## src/rtl/vec_mul_sequencer_if.sv

```systemverilog
// Bundle of signals between the operand feeder / result consumer / adder tree
// and the vec_mul_sequencer.
//
// Handshake semantics (both the in_* and out_* channels): a transfer happens on
// a rising clk edge where valid and ready are both 1. The sequencer's ready
// outputs depend only on its own state, never on the partner's valid. Once the
// sequencer raises out_valid, it holds out_valid, out_data and out_row stable
// until the edge where out_ready is seen high.
interface vec_mul_sequencer_if #(
    parameter int DATA_BW        = 8,
    parameter int PARTIAL_SUM_BW = 20,
    parameter int MATRIX_SIZE    = 8,
    parameter int ACC_BW         = 32,
    parameter int CNT_BW         = 8
);
    logic [CNT_BW-1:0]              cfg_num_chunks;
    logic [CNT_BW-1:0]              cfg_num_rows;
    logic                           start;
    logic                           busy;
    logic                           done;
    logic                           in_valid;
    logic                           in_ready;
    logic [DATA_BW*MATRIX_SIZE-1:0] in_vec_flat;
    logic [DATA_BW*MATRIX_SIZE-1:0] in_wgt_flat;
    logic [DATA_BW*MATRIX_SIZE-1:0] mul_a_flat;
    logic [DATA_BW*MATRIX_SIZE-1:0] mul_b_flat;
    logic                           mul_en;
    logic [PARTIAL_SUM_BW-1:0]      tree_sum;
    logic                           out_valid;
    logic                           out_ready;
    logic [ACC_BW-1:0]              out_data;
    logic [CNT_BW-1:0]              out_row;

    // Sequencer side
    modport slave (
        input  cfg_num_chunks, cfg_num_rows, start, in_valid, in_vec_flat,
               in_wgt_flat, tree_sum, out_ready,
        output busy, done, in_ready, mul_a_flat, mul_b_flat, mul_en,
               out_valid, out_data, out_row
    );

    // Feeder / consumer / adder-tree side
    modport master (
        output cfg_num_chunks, cfg_num_rows, start, in_valid, in_vec_flat,
               in_wgt_flat, tree_sum, out_ready,
        input  busy, done, in_ready, mul_a_flat, mul_b_flat, mul_en,
               out_valid, out_data, out_row
    );
endinterface

```

## src/rtl/vec_mul_sequencer.sv

```systemverilog
// Sequences operand chunks onto the vec_mul/adder_tree array and accumulates
// the per-chunk tree sums into one signed dot product per output row.
module vec_mul_sequencer #(
    parameter int DATA_BW        = 8,
    parameter int PARTIAL_SUM_BW = 20,
    parameter int MATRIX_SIZE    = 8,
    parameter int ACC_BW         = 32,
    parameter int CNT_BW         = 8
) (
    input  logic                  clk,
    input  logic                  rst,
    vec_mul_sequencer_if.slave    bus,
    output logic [1:0]            dbg_state
);
    localparam int VEC_BW = DATA_BW * MATRIX_SIZE;

    localparam logic [1:0] S_IDLE  = 2'd0;
    localparam logic [1:0] S_RUN   = 2'd1;
    localparam logic [1:0] S_DRAIN = 2'd2;
    localparam logic [1:0] S_OUT   = 2'd3;

    logic [1:0]        state;
    logic [CNT_BW-1:0] num_chunks_q;
    logic [CNT_BW-1:0] num_rows_q;
    logic [CNT_BW-1:0] issued;
    logic [CNT_BW-1:0] row_cnt;
    logic [ACC_BW-1:0] acc;
    logic              first_q;     // mul_a/b currently hold chunk 0 of a row
    logic              done_q;
    logic              mul_en_q;
    logic [VEC_BW-1:0] mul_a_q;
    logic [VEC_BW-1:0] mul_b_q;
    logic              out_valid_q;
    logic [ACC_BW-1:0] out_data_q;
    logic [CNT_BW-1:0] out_row_q;

    logic              start_ok;
    logic              xfer;
    logic              last_chunk;
    logic              last_row;
    logic              out_hs;
    logic [ACC_BW-1:0] tree_sext;

    assign start_ok   = bus.start && (bus.cfg_num_chunks != '0) && (bus.cfg_num_rows != '0);
    assign bus.in_ready = (state == S_RUN) && (issued < num_chunks_q);
    assign xfer       = bus.in_valid && bus.in_ready;
    assign last_chunk = (issued == num_chunks_q - CNT_BW'(1));
    assign last_row   = (row_cnt == num_rows_q - CNT_BW'(1));
    assign out_hs     = out_valid_q && bus.out_ready;
    assign tree_sext  = ACC_BW'($signed(bus.tree_sum));

    assign bus.busy       = (state != S_IDLE);
    assign bus.done       = done_q;
    assign bus.mul_en     = mul_en_q;
    assign bus.mul_a_flat = mul_a_q;
    assign bus.mul_b_flat = mul_b_q;
    assign bus.out_valid  = out_valid_q;
    assign bus.out_data   = out_data_q;
    assign bus.out_row    = out_row_q;
    assign dbg_state      = state;

    // Control FSM: job config latch, chunk/row counters and the done pulse.
    always_ff @(posedge clk or posedge rst) begin
        if (rst) begin
            state        <= S_IDLE;
            num_chunks_q <= '0;
            num_rows_q   <= '0;
            issued       <= '0;
            row_cnt      <= '0;
            done_q       <= 1'b0;
        end else begin
            done_q <= 1'b0;
            case (state)
                S_IDLE: begin
                    if (start_ok) begin
                        num_chunks_q <= bus.cfg_num_chunks;
                        num_rows_q   <= bus.cfg_num_rows;
                        issued       <= '0;
                        row_cnt      <= '0;
                        state        <= S_RUN;
                    end
                end
                S_RUN: begin
                    if (xfer) begin
                        issued <= issued + CNT_BW'(1);
                        if (last_chunk) begin
                            state <= S_DRAIN;
                        end
                    end
                end
                S_DRAIN: begin
                    state <= S_OUT;
                end
                S_OUT: begin
                    if (out_hs) begin
                        if (last_row) begin
                            state  <= S_IDLE;
                            done_q <= 1'b1;
                        end else begin
                            row_cnt <= row_cnt + CNT_BW'(1);
                            issued  <= '0;
                            state   <= S_RUN;
                        end
                    end
                end
                default: begin
                    state <= S_IDLE;
                end
            endcase
        end
    end

    // Operand registers: capture an accepted chunk, otherwise hold with mul_en low.
    always_ff @(posedge clk or posedge rst) begin
        if (rst) begin
            mul_a_q  <= '0;
            mul_b_q  <= '0;
            mul_en_q <= 1'b0;
            first_q  <= 1'b0;
        end else begin
            mul_en_q <= xfer;
            if (xfer) begin
                mul_a_q <= bus.in_vec_flat;
                mul_b_q <= bus.in_wgt_flat;
                first_q <= (issued == '0);
            end
        end
    end

    // Accumulator: the first chunk of a row restarts the sum, so no explicit clear is needed.
    always_ff @(posedge clk or posedge rst) begin
        if (rst) begin
            acc <= '0;
        end else if (mul_en_q) begin
            acc <= (first_q ? '0 : acc) + tree_sext;
        end
    end

    // Result register: loaded once on the first OUT cycle, then held until accepted.
    always_ff @(posedge clk or posedge rst) begin
        if (rst) begin
            out_valid_q <= 1'b0;
            out_data_q  <= '0;
            out_row_q   <= '0;
        end else if ((state == S_OUT) && !out_valid_q) begin
            out_valid_q <= 1'b1;
            out_data_q  <= acc;
            out_row_q   <= row_cnt;
        end else if (out_hs) begin
            out_valid_q <= 1'b0;
        end
    end
endmodule

```

## src/flat_wrapper.sv

```systemverilog
// flat-port wrapper written by rule: the top's interface ports become plain ports
module vec_mul_sequencer_flat 
#(
    parameter int DATA_BW        = 8,
    parameter int PARTIAL_SUM_BW = 20,
    parameter int MATRIX_SIZE    = 8,
    parameter int ACC_BW         = 32,
    parameter int CNT_BW         = 8
)
  (clk, rst, dbg_state, bus_cfg_num_chunks, bus_cfg_num_rows, bus_start, bus_in_valid, bus_in_vec_flat, bus_in_wgt_flat, bus_tree_sum, bus_out_ready, bus_busy, bus_done, bus_in_ready, bus_mul_a_flat, bus_mul_b_flat, bus_mul_en, bus_out_valid, bus_out_data, bus_out_row);
  vec_mul_sequencer_if #(.DATA_BW(DATA_BW), .PARTIAL_SUM_BW(PARTIAL_SUM_BW), .MATRIX_SIZE(MATRIX_SIZE), .ACC_BW(ACC_BW), .CNT_BW(CNT_BW)) bus_i ();
  input  logic clk;
  input  logic rst;
  output logic [1:0] dbg_state;
  input wire logic [$bits(bus_i.cfg_num_chunks)-1:0] bus_cfg_num_chunks;
  input wire logic [$bits(bus_i.cfg_num_rows)-1:0] bus_cfg_num_rows;
  input wire logic [$bits(bus_i.start)-1:0] bus_start;
  input wire logic [$bits(bus_i.in_valid)-1:0] bus_in_valid;
  input wire logic [$bits(bus_i.in_vec_flat)-1:0] bus_in_vec_flat;
  input wire logic [$bits(bus_i.in_wgt_flat)-1:0] bus_in_wgt_flat;
  input wire logic [$bits(bus_i.tree_sum)-1:0] bus_tree_sum;
  input wire logic [$bits(bus_i.out_ready)-1:0] bus_out_ready;
  output wire logic [$bits(bus_i.busy)-1:0] bus_busy;
  output wire logic [$bits(bus_i.done)-1:0] bus_done;
  output wire logic [$bits(bus_i.in_ready)-1:0] bus_in_ready;
  output wire logic [$bits(bus_i.mul_a_flat)-1:0] bus_mul_a_flat;
  output wire logic [$bits(bus_i.mul_b_flat)-1:0] bus_mul_b_flat;
  output wire logic [$bits(bus_i.mul_en)-1:0] bus_mul_en;
  output wire logic [$bits(bus_i.out_valid)-1:0] bus_out_valid;
  output wire logic [$bits(bus_i.out_data)-1:0] bus_out_data;
  output wire logic [$bits(bus_i.out_row)-1:0] bus_out_row;
  assign bus_i.cfg_num_chunks = bus_cfg_num_chunks;
  assign bus_i.cfg_num_rows = bus_cfg_num_rows;
  assign bus_i.start = bus_start;
  assign bus_i.in_valid = bus_in_valid;
  assign bus_i.in_vec_flat = bus_in_vec_flat;
  assign bus_i.in_wgt_flat = bus_in_wgt_flat;
  assign bus_i.tree_sum = bus_tree_sum;
  assign bus_i.out_ready = bus_out_ready;
  assign bus_busy = bus_i.busy;
  assign bus_done = bus_i.done;
  assign bus_in_ready = bus_i.in_ready;
  assign bus_mul_a_flat = bus_i.mul_a_flat;
  assign bus_mul_b_flat = bus_i.mul_b_flat;
  assign bus_mul_en = bus_i.mul_en;
  assign bus_out_valid = bus_i.out_valid;
  assign bus_out_data = bus_i.out_data;
  assign bus_out_row = bus_i.out_row;
  vec_mul_sequencer #(.DATA_BW(DATA_BW), .PARTIAL_SUM_BW(PARTIAL_SUM_BW), .MATRIX_SIZE(MATRIX_SIZE), .ACC_BW(ACC_BW), .CNT_BW(CNT_BW)) u_core (.clk(clk), .rst(rst), .bus(bus_i), .dbg_state(dbg_state));
endmodule
```

## config.mk

```make
export PLATFORM = asap7
export DESIGN_NAME = vec_mul_sequencer_flat
export DESIGN_NICKNAME = d
export VERILOG_FILES = /design/src/rtl/vec_mul_sequencer_if.sv /design/src/rtl/vec_mul_sequencer.sv /design/src/flat_wrapper.sv
export SDC_FILE = /design/constraint.sdc
export NUM_CORES = 1
export LEC_CHECK = 0
export ABC_AREA = 1
export BUFFER_PORTS_ARGS = -buffer_cell BUFx2_ASAP7_75t_R
export CAP_MARGIN = 25
export CORE_ASPECT_RATIO = 0.5
export CORE_UTILIZATION = 57
export CORNER = BC
export CTS_CLUSTER_SIZE = 16
export DETAILED_ROUTE_END_ITERATION = 12
export PLACE_DENSITY = 0.84
export SLEW_MARGIN = 0
export SYNTH_ARGS = -nofsm -noshare
export SYNTH_HDL_FRONTEND = slang
export SYNTH_SLANG_ARGS = --single-unit
```

## constraint.sdc

```tcl
# times in ps, capacitances in fF
create_clock -name clk -period 514 [get_ports clk]
set_input_delay 0 -clock clk [delete_from_list [all_inputs] [get_ports clk]]
set_output_delay 0 -clock clk [all_outputs]
set_load 1 [all_outputs]
```

==> impl_metrics.tcl, run 1 <==
set metrics [dict create \
    cts_htree_levels 1 \
    rr_worst_depth 13 \
    grt.total_usage_pct 15.0 \
    status "finished clean" \
    end_kind "register" \
    place_congestion 0.597 \
    path_clk_slew_ps 13 \
    timing.rr.end "u_core.bus.mul_b_flat[46]" \
    hpwl_microns 3720 \
    ir_drop_mv 5.17 \
    hold_depth 6 \
    fmax_mhz 2610 \
    p_total_mw 5.06 \
    setup_viol 0 \
    hold_slack_ps 1.24 \
    hp-class "primary input to register" \
    design_area_sq_um 314 \
    synth_common_cells "INVx1 (359), DFFASRHQNx1 (238), NOR2x1 (233), AO21x1 (221), NAND2x1 (143)" \
    p_per_area_nw_per_um2 16100 \
    min_to "u_core.acc[1]" \
    clock_latency_ps 67 \
    placeableCoreArea_sq_um 381 \
    dr_wl_m4_microns 840 \
    cts-root-buf "BUFx8" \
    syn_inst 1710 \
    wl_per_cell_microns 2.32 \
    yosysMostFrequentCell "INVx1" \
    slew_viol_final 0 \
    ys.warnings.count 1 \
    path_class "register to register" \
    cts_tree "done" \
    reg2reg_slack_ps 131 \
    rsz0062_at_grt "false" \
    wl_m3_microns 3830 \
    die_area_sq_um 472 \
    r2r-start "u_core.issued[7]" \
    grt.overflow.total 0 \
    grt_pass1_wl_microns 9160 \
    numPortBuffers 343 \
    viasPerCell 6.85 \
    clock_path_buffers 3 \
    fin_setup_tns_ps 0 \
    grt_pass1_vias 18670 \
    drt-total-wl_microns 7310 \
    place_area_sq_um 254 \
    ys_seq_area_share_pct 41.1 \
    initialDrtViolationCount 498 \
    synth_flop_cell "DFFASRHQNx1" \
    postRouteAntennaNets 0 \
    vias 21519 \
    layout-drive-gt1-share_pct 42.4 \
    cp-start-kind "register" \
    io_pins 344 \
    drc 0 \
    die_y_microns 15.9 \
    cp.required_ps 577 \
    final_util_pct 82.4 \
    synth_top_area_share_pct 41.1 \
    skew_ps 6.33 \
    ys_ff_latch 238 \
    yosys.area.top_type "DFFASRHQNx1" \
    dp_cells 2368 \
    die_w_microns 29.7 \
    start_util_pct 57.5 \
    worst_slew_pin_slew_ps 240 \
    fin_crit_sh_pct 74.5 \
    tritoncts.num_buffers 18 \
    hp-start "bus_tree_sum[1]" \
    slew_headroom_pct 24.9 \
    final.min_clock_period_ps 383 \
    pre_cts_ws_ps 182 \
    stdcell_count 3143 \
    syn_avg_cell_area_sq_um 0.128 \
    syn2layout_area_growth_pct 43.4 \
    critPathArrivalTime_ps 446 \
    dr.pass1.iters 6 \
    wl_m2_microns 1800 \
    antenna_cells 0 \
    postSynth.asyncResetShare_pct 100 \
    placementRows 51 \
    hold_viol 0 \
    synth_cell_type_count 38 \
    maxCapViolCount 0 \
    worstPathMaxFanout 87 \
    synth_area_sq_um 219 \
    num-nets-final 3185 \
    cts.sinks 238 \
    grt_start_max_net_pins 103 \
    fin_ws_ps 131 \
    yosys-top-cells-area "DFFASRHQNx1 (41%), NOR2x1 (9.3%), AO21x1 (8.8%), INVx1 (7.2%), OAI21x1 (5.8%)" \
    power.leakage_nw 160 \
]
-- cell usage in the layout (no fill, tap or decap), types with 62 or more instances in the layout --
cell type    synthesis  layout
INVx1              359     358
NAND2x1            143     143
AO21x1             221     221
TIEHIx1              1     238
AOI21x1             84      84
BUFx2               45    1098
DFFASRHQNx1        238     238
AND3x1              62      62
OAI21x1            109     109
NOR2x1             233     233
-- state kept, by name, indices dropped and copies added (netlist names) --
register and count:
u_core.bus.out_row 8, u_core.dbg_state 2, u_core.bus.mul_a_flat 64, u_core.bus.done 1
u_core.bus.mul_b_flat 64, u_core.num_rows_q 8, u_core.row_cnt 8, u_core.bus.mul_en 1
u_core.num_chunks_q 8, u_core.first_q 1, u_core.bus.out_data 32, u_core.issued 8
u_core.acc 32, u_core.bus.out_valid 1
-- worst max path at each step --
stage,from,to,slack [ps],cells past startpoint
5_1_grt,u_core.issued[7],u_core.bus.mul_b_flat[46],127,13
3_3_place_gp,u_core.first_q,u_core.acc[25],188,12
3_5_place_dp,u_core.first_q,u_core.acc[25],182,12
2_1_floorplan,rst,u_core.acc[0],62,1
4_1_cts,u_core.first_q,u_core.acc[31],181,12
6_report,u_core.issued[7],u_core.bus.mul_b_flat[46],131,13
-- kinds of logic after synthesis --
group | count (synthesis) | synth area share, %
AO/OA/AOI/OAI | 427 | 19.8
XOR/XNOR | 53 | 3.90
adder cells (fa/ha/maj) | 2 | 0.153
buffers and inverters | 441 | 10.8
flip-flops | 238 | 41.1
other | 1 | 0.0199
AND/OR/NAND/NOR | 548 | 24.2
-- timing repair --
| item | CTS | global route |
|---|---|---|
| setup buffers | 0 | 0 |
| hold endpoints to repair | 384 | 142 |
| hold buffers | 478 | 277 |
| gates resized for setup | 0 | 0 |
-- layer usage --
| layer | up-vias | track usage, % | part of all wire (%) |
|---|---|---|---|
| M5 | 12 | 5.82 | 11 |
| M3 | 2152 | 35.2 | 52 |
| M2 | 11112 | 28.7 | 25 |
| M7 | - | 0 | 0.11 |
| M6 | 6 | 0 | 0.055 |
| M1 | 7599 | - | - |
| M4 | 638 | 3.29 | 11 |
-- worst max-delay path, stage by stage, from the launching register on --
cell and delay [ps]:
DFFASRHQNx1 59, INVx2 17, NAND2x2 10, NAND2x1 18, NOR2x1 14, NAND2x1 14
NAND2x1 10, AOI21x1 18, NAND2x2 17, NOR2x2 32, BUFx6f 34, NOR2x1 28
AO21x1 24, BUFx2 18
-- cell type report --
class                           count  area (sq um)
Fill cell                        1432          67.0
Tie cell                          238          10.4
Clock buffer                       20          5.83
Sequential cell                   238          90.2
Tap cell                          128          3.73
Multi-Input combinational cell   1030           105
Timing Repair Buffer             1112          82.1
Inverter                          377          16.8
-- report_power, final --
part	switching [mW]	internal, mW
combinational	1.65	1.41
sequential	0.287	1.13
clock	0.265	0.318
total	2.21	2.86
Power figures use the tool's default switching activity.
==> run 2: changes to the inputs <==
==> constraint.sdc (replaced) <==
# times in ps, capacitances in fF
create_clock -name clk -period 390 [get_ports clk]
set_input_delay 0 -clock clk [delete_from_list [all_inputs] [get_ports clk]]
set_output_delay 0 -clock clk [all_outputs]
set_load 1 [all_outputs]
==> impl_metrics.tcl, run 2 (same netlist as run 1, synthesis figures left out) <==
set metrics [dict create \
    status "finished clean" \
    wl_m3_microns 3830 \
    mostFrequentLayoutCells "BUFx2 (1097), INVx1 (358), DFFASRHQNx1 (238), TIEHIx1 (238), NOR2x1 (233)" \
    die_y_microns 15.9 \
    drc 0 \
    placeableCoreArea_sq_um 381 \
    timing.rr.end "u_core.bus.mul_a_flat[62]" \
    postRouteAntennaNets 0 \
    hpwl_microns 3690 \
    cp-start-kind "register" \
    skew_ps 7.41 \
    fin_setup_tns_ps 0 \
    fin_crit_sh_pct 94.7 \
    p_comb_share_pct 60.4 \
    fin_ws_ps 20.6 \
    p_switching_mw 2.92 \
    pre_cts_ws_ps 88.6 \
    clkPwrFrac_pct 11.5 \
    reg2reg_slack_ps 21 \
    fmax_mhz 2710 \
    startpoint "u_core.issued[7]" \
    final.min_clock_period_ps 369 \
    rr_worst_depth 13 \
    numPortBuffers 343 \
    tritoncts.num_buffers 18 \
    die_w_microns 29.7 \
    setup_viol 0 \
    start_util_pct 57.5 \
    drt-total-wl_microns 7380 \
    slew_viol_final 0 \
    critPathArrivalTime_ps 430 \
    worstPathMaxFanout 61 \
    cts_tree "done" \
    hold_viol 0 \
    clock_latency_ps 68 \
    grt_pass1_vias 18305 \
    place_congestion 0.617 \
    path_class "register to register" \
    num-nets-final 3189 \
    cts.sinks 238 \
    clock_path_buffers 3 \
    vias 21481 \
    hold_buffers 479 \
    grt.overflow.total 0 \
    power.leakage_nw 160 \
    p_per_area_nw_per_um2 21200 \
    worst_slew_pin_slew_ps 298 \
    dr.pass1.iters 7 \
    wl_m2_microns 1860 \
    rsz0062_at_grt "false" \
    dr_wl_m4_microns 800 \
    path_clk_slew_ps 12 \
    placementRows 51 \
    hold_depth 6 \
    grt_start_max_net_pins 86 \
    cts_htree_levels 1 \
    postCtsSetupBuffers 0 \
    switching_share_pct 43.9 \
    hp-start "bus_tree_sum[7]" \
    antenna_cells 0 \
    slew_headroom_pct 6.78 \
    cts-root-buf "BUFx8" \
    grt.total_usage_pct 15.0 \
    die_area_sq_um 472 \
    ir_drop_mv 7.38 \
    syn2layout_area_growth_pct 43.4 \
    viasPerCell 6.83 \
    end_kind "register" \
    r2r-start "u_core.issued[7]" \
    min_to "u_core.acc[7]" \
    io_pins 344 \
    layout-drive-gt1-share_pct 42.5 \
    grt_pass1_wl_microns 9150 \
    cp.required_ps 450 \
    wl_per_cell_microns 2.35 \
    seqPwrFrac_pct 28.1 \
    mostFrequentLayoutCell "BUFx2" \
    intPower_mw 3.73 \
    maxCapViolCount 0 \
    cts.repair.resized 0 \
    hp-class "primary input to register" \
    initialDrtViolationCount 446 \
]
-- run 2: cell count changes in the layout (fill, tap and decap cells not counted), sizes merged --
cell,previous run,this run
BUF,1132,1135
CKINVDC,0,1
-- run 2: worst max path at each step --
| stage | endpoint | slack, ps | cells after the start |
|---|---|---|---|
| floorplan | u_core.acc[28] | 124 | 12 |
| global placement | u_core.acc[25] | 93 | 12 |
| detailed placement | u_core.acc[25] | 89 | 12 |
| CTS | u_core.bus.mul_a_flat[59] | 74 | 11 |
| global route | u_core.bus.mul_a_flat[62] | 35 | 13 |
| finish | u_core.bus.mul_a_flat[62] | 21 | 13 |
-- run 2: power by group through the flow --
stage	clock [mW]	sequential, mW	combinational (mW)
after global placement	0	1.83	3.30
after CTS	0.743	1.82	3.77
final	0.763	1.87	4.02
after global routing	0.779	1.88	4.15
after detailed placement	0	1.83	3.33
after floorplan	0	1.79	2.77
-- run 2: critical path, stage by stage, from the launching register on --
cell,delay (ps)
DFFASRHQNx1,58
INVx2,18
NAND2x2,11
NAND2x1,19
NOR2x1,14
NAND2x1,14
NAND2x1,10
AOI21x1,19
NAND2x2,18
NOR2x2,35
BUFx6f,33
NOR2x1,22
AO21x1,20
BUFx2,14
-- run 2: metal layers --
metal	GRT usage [%]	up-vias	share of wire (%)
M1	-	7606	-
M2	29.1	11027	25
M3	34.7	2140	52
M4	3.29	688	11
M5	5.79	14	12
M6	0	6	0.054
M7	0	-	0.24
-- run 2: stage by stage --
step / area (sq um) / power [mW] / hold WS (ps) / instances / utilization, %
finish: 314 / 6.65 / 1.08 / 3147 / 82.4
global route: 314 / 6.81 / 0.439 / 3147 / 82.4
CTS: 294 / 6.33 / -22.7 / 2872 / 77.2
detailed placement: 254 / 5.16 / 14.9 / 2373 / 66.5
global placement: 254 / 5.13 / 14.7 / 2373 / 66.5
floorplan: 230 / 4.57 / 1.99 / 1947 / -
-- run 2: area by class of cell --
class                      instances  area, sq um
timing repair buffer            1116         81.9
clock inverter                     1        0.379
fill                            1489         67.1
tap                              128         3.73
sequential                       238         90.2
inverter                         377         16.8
multi-input combinational       1030          105
tie                              238         10.4
clock buffer                      19         5.51
==> run 3: changes to the inputs <==
--- a/config.mk
+++ b/config.mk
@@ -5,12 +5,12 @@
 export SDC_FILE = /design/constraint.sdc
 export NUM_CORES = 1
 export LEC_CHECK = 0
-export ABC_AREA = 1
 export BUFFER_PORTS_ARGS = -buffer_cell BUFx2_ASAP7_75t_R
 export CAP_MARGIN = 25
 export CORE_ASPECT_RATIO = 0.5
 export CORE_UTILIZATION = 57
 export CORNER = BC
+export CTS_CLUSTER_DIAMETER = 10
 export CTS_CLUSTER_SIZE = 16
 export DETAILED_ROUTE_END_ITERATION = 12
 export PLACE_DENSITY = 0.84
==> impl_metrics.tcl, run 3 <==
set metrics [dict create \
    cts.sinks 238 \
    end_kind "register" \
    startpoint "u_core.issued[4]" \
    pre_cts_ws_ps 55.2 \
    cp.required_ps 454 \
    hold_slack_ps -1.55 \
    worst_slew_pin_slew_ps 242 \
    placeableCoreArea_sq_um 370 \
    path_class "register to register" \
    slew_headroom_pct 24.4 \
    place_congestion 0.600 \
    cpMaxStageDelayCell "DFFASRHQNx1" \
    multi_input_area_sq_um 105 \
    setup_viol 0 \
    cp-start-kind "register" \
    status "finished, violations left" \
    synth_cell_type_count 45 \
    mostFrequentLayoutCell "BUFx2" \
    numPortBuffers 343 \
    fin_ws_ps 20.9 \
    synth_flop_cell "DFFASRHQNx1" \
    hold_viol 1 \
    num-nets-final 2942 \
    stdcell_count 2898 \
    p_total_mw 6.47 \
    final_util_pct 81.7 \
    dr_wl_m4_microns 1040 \
    regArea_sq_um 90.2 \
    path_cells "XNOR2x1 -> OA211x2 -> OA211x2 -> OR4x2 -> BUFx6f -> OR2x2 -> BUFx2 -> OA21x2 -> BUFx2" \
    min_to "u_core.acc[17]" \
    layout-drive-gt1-share_pct 56.5 \
    clock_latency_ps 69 \
    hold_depth 5 \
    synth_top_area_share_pct 42.1 \
    fmax_mhz 2710 \
    rsz0062_at_grt "false" \
    clock_path_buffers 3 \
    path_clk_slew_ps 12 \
    mostFrequentLayoutCells "BUFx2 (1004), INVx1 (250), DFFASRHQNx1 (238), TIEHIx1 (238), OA21x2 (219)" \
    n_fill_cell 1451 \
    ys_seq_area_share_pct 42.1 \
    critPathArrivalTime_ps 433 \
    timing.rr.end "u_core.bus.mul_b_flat[11]" \
    final.min_clock_period_ps 369 \
    die_y_microns 15.7 \
    power.leakage_nw 168 \
    r2r-start "u_core.issued[4]" \
    grt_start_max_net_pins 128 \
    ys.warnings.count 1 \
    syn2layout_area_growth_pct 40.8 \
    syn_avg_cell_area_sq_um 0.134 \
    start_util_pct 58.0 \
    fin_crit_sh_pct 94.6 \
    cts_tree "done" \
    synth_area_sq_um 214 \
    p_per_area_nw_per_um2 21400 \
    synth_common_cells "INVx1 (251), DFFASRHQNx1 (238), OA21x2 (219), OR2x2 (142), BUFx2 (97)" \
    tritoncts.num_buffers 18 \
    initialDrtViolationCount 656 \
    postSynth.asyncResetShare_pct 100 \
    maxCapViolCount 0 \
    cts-root-buf "BUFx8" \
    placementRows 50 \
    drt-total-wl_microns 7470 \
    vias 21713 \
    yosys-top-cells-area "DFFASRHQNx1 (42%), OA21x2 (10%), OR2x2 (5.8%), INVx1 (5.1%), AO21x1 (3.8%)" \
    fin_setup_tns_ps 0 \
    yosys.area.top_type "DFFASRHQNx1" \
    die_w_microns 29.4 \
    drc 0 \
    dr.pass1.iters 4 \
    rr_worst_depth 9 \
    worstPathMaxFanout 90 \
    hpwl_microns 3680 \
    hp-start "bus_tree_sum[17]" \
    skew_ps 8.32 \
    grt_pass1_wl_microns 9710 \
    yosysMostFrequentCell "INVx1" \
    grt.total_usage_pct 16.5 \
    wl_m2_microns 1950 \
    cts_htree_levels 1 \
    ir_drop_mv 7.65 \
    violations "hold timing" \
    ys_ff_latch 238 \
    slew_viol_final 0 \
    antenna_cells 0 \
    viasPerCell 7.49 \
    postRouteAntennaNets 0 \
    slowest_delay_ps 62 \
    grt_pass1_vias 18419 \
    grt.overflow.total 0 \
    hp-class "primary input to register" \
    wl_per_cell_microns 2.58 \
    syn_inst 1596 \
    dp_cells 2217 \
    wl_m3_microns 3820 \
    io_pins 344 \
    die_area_sq_um 462 \
    reg2reg_slack_ps 21 \
]
-- run 3: cell count changes in the layout (fill, tap and decap cells not counted), sizes merged, moves of 77 or more --
cell	previous run	this run
NOR2	245	23
OA21	7	219
OR2	3	142
AO21	222	92
INV	377	254
BUF	1135	1041
NAND2	165	79
OAI21	109	32
-- run 3: repair_timing --
item,4_1_cts,5_1_grt
resized for setup,0,0
setup buffers,0,0
setup endpoints to repair,0,0
endpoints found under the hold margin,301,155
hold buffers,448,213
-- run 3: critical path, delay by kind of cell, from the launching register on --
kind,cells,cell delay (ps)
AOI/OAI and AO/OA,3,76
xor gates and xnor gates,1,29
buffers and inverters,3,55
and+or+nand+nor,2,81
DFF,1,62
-- run 3: cell type report --
| cell class | count | area share (%) |
|---|---|---|
| Clock buffer | 19 | 1.83 |
| Clock inverter | 1 | 0.126 |
| Inverter | 254 | 3.72 |
| Multi-Input combinational cell | 1000 | 34.9 |
| Sequential cell | 238 | 29.9 |
| Tap cell | 126 | 1.22 |
| Tie cell | 238 | 3.45 |
| Timing Repair Buffer | 1022 | 24.9 |
-- run 3: per-layer routing --
metal | GRT usage, % | vias up | share of wire [%]
M6 | 0 | 2 | 0.027
M5 | 7.18 | 4 | 8.6
M1 | - | 7419 | -
M4 | 4.76 | 526 | 14
M3 | 35.8 | 2432 | 51
M7 | 0 | - | 0.094
M2 | 32.8 | 11330 | 26
-- run 3: how the worst max path moves through the flow --
stage / endpoint / slack [ps] / cells past startpoint
after detailed placement: u_core.acc[22] / 55 / 12
after CTS: u_core.acc[22] / 54 / 12
final: u_core.bus.mul_b_flat[11] / 21 / 9
after global placement: u_core.acc[22] / 62 / 12
after global routing: u_core.bus.mul_a_flat[4] / 33 / 9
after floorplan: u_core.acc[30] / 3 / 16
-- run 3: cell families after synthesis --
family          after synthesis  share of synthesized area (%)
simple gates                459                           19.5
flops                       238                           42.1
other cells                   1                         0.0204
buf+inv                     357                           8.82
fa+ha+maj                     9                          0.585
compound gates              486                           25.6
xor+xnor                     46                           3.45
-- run 3: where the power goes --
part           internal, mW  total (mW)  switching (mW)
clock network         0.403       0.769           0.366
logic                  2.02        3.76            1.74
registers              1.58        1.94           0.358
total                  4.00        6.47            2.47
-- run 3: stage by stage --
step,hold slack [ps],instance area (sq um)
6_report,-1.55,302
5_1_grt,-0.762,302
4_1_cts,-43.2,286
3_5_place_dp,17.4,248
3_3_place_gp,17.2,248
2_1_floorplan,4.88,225
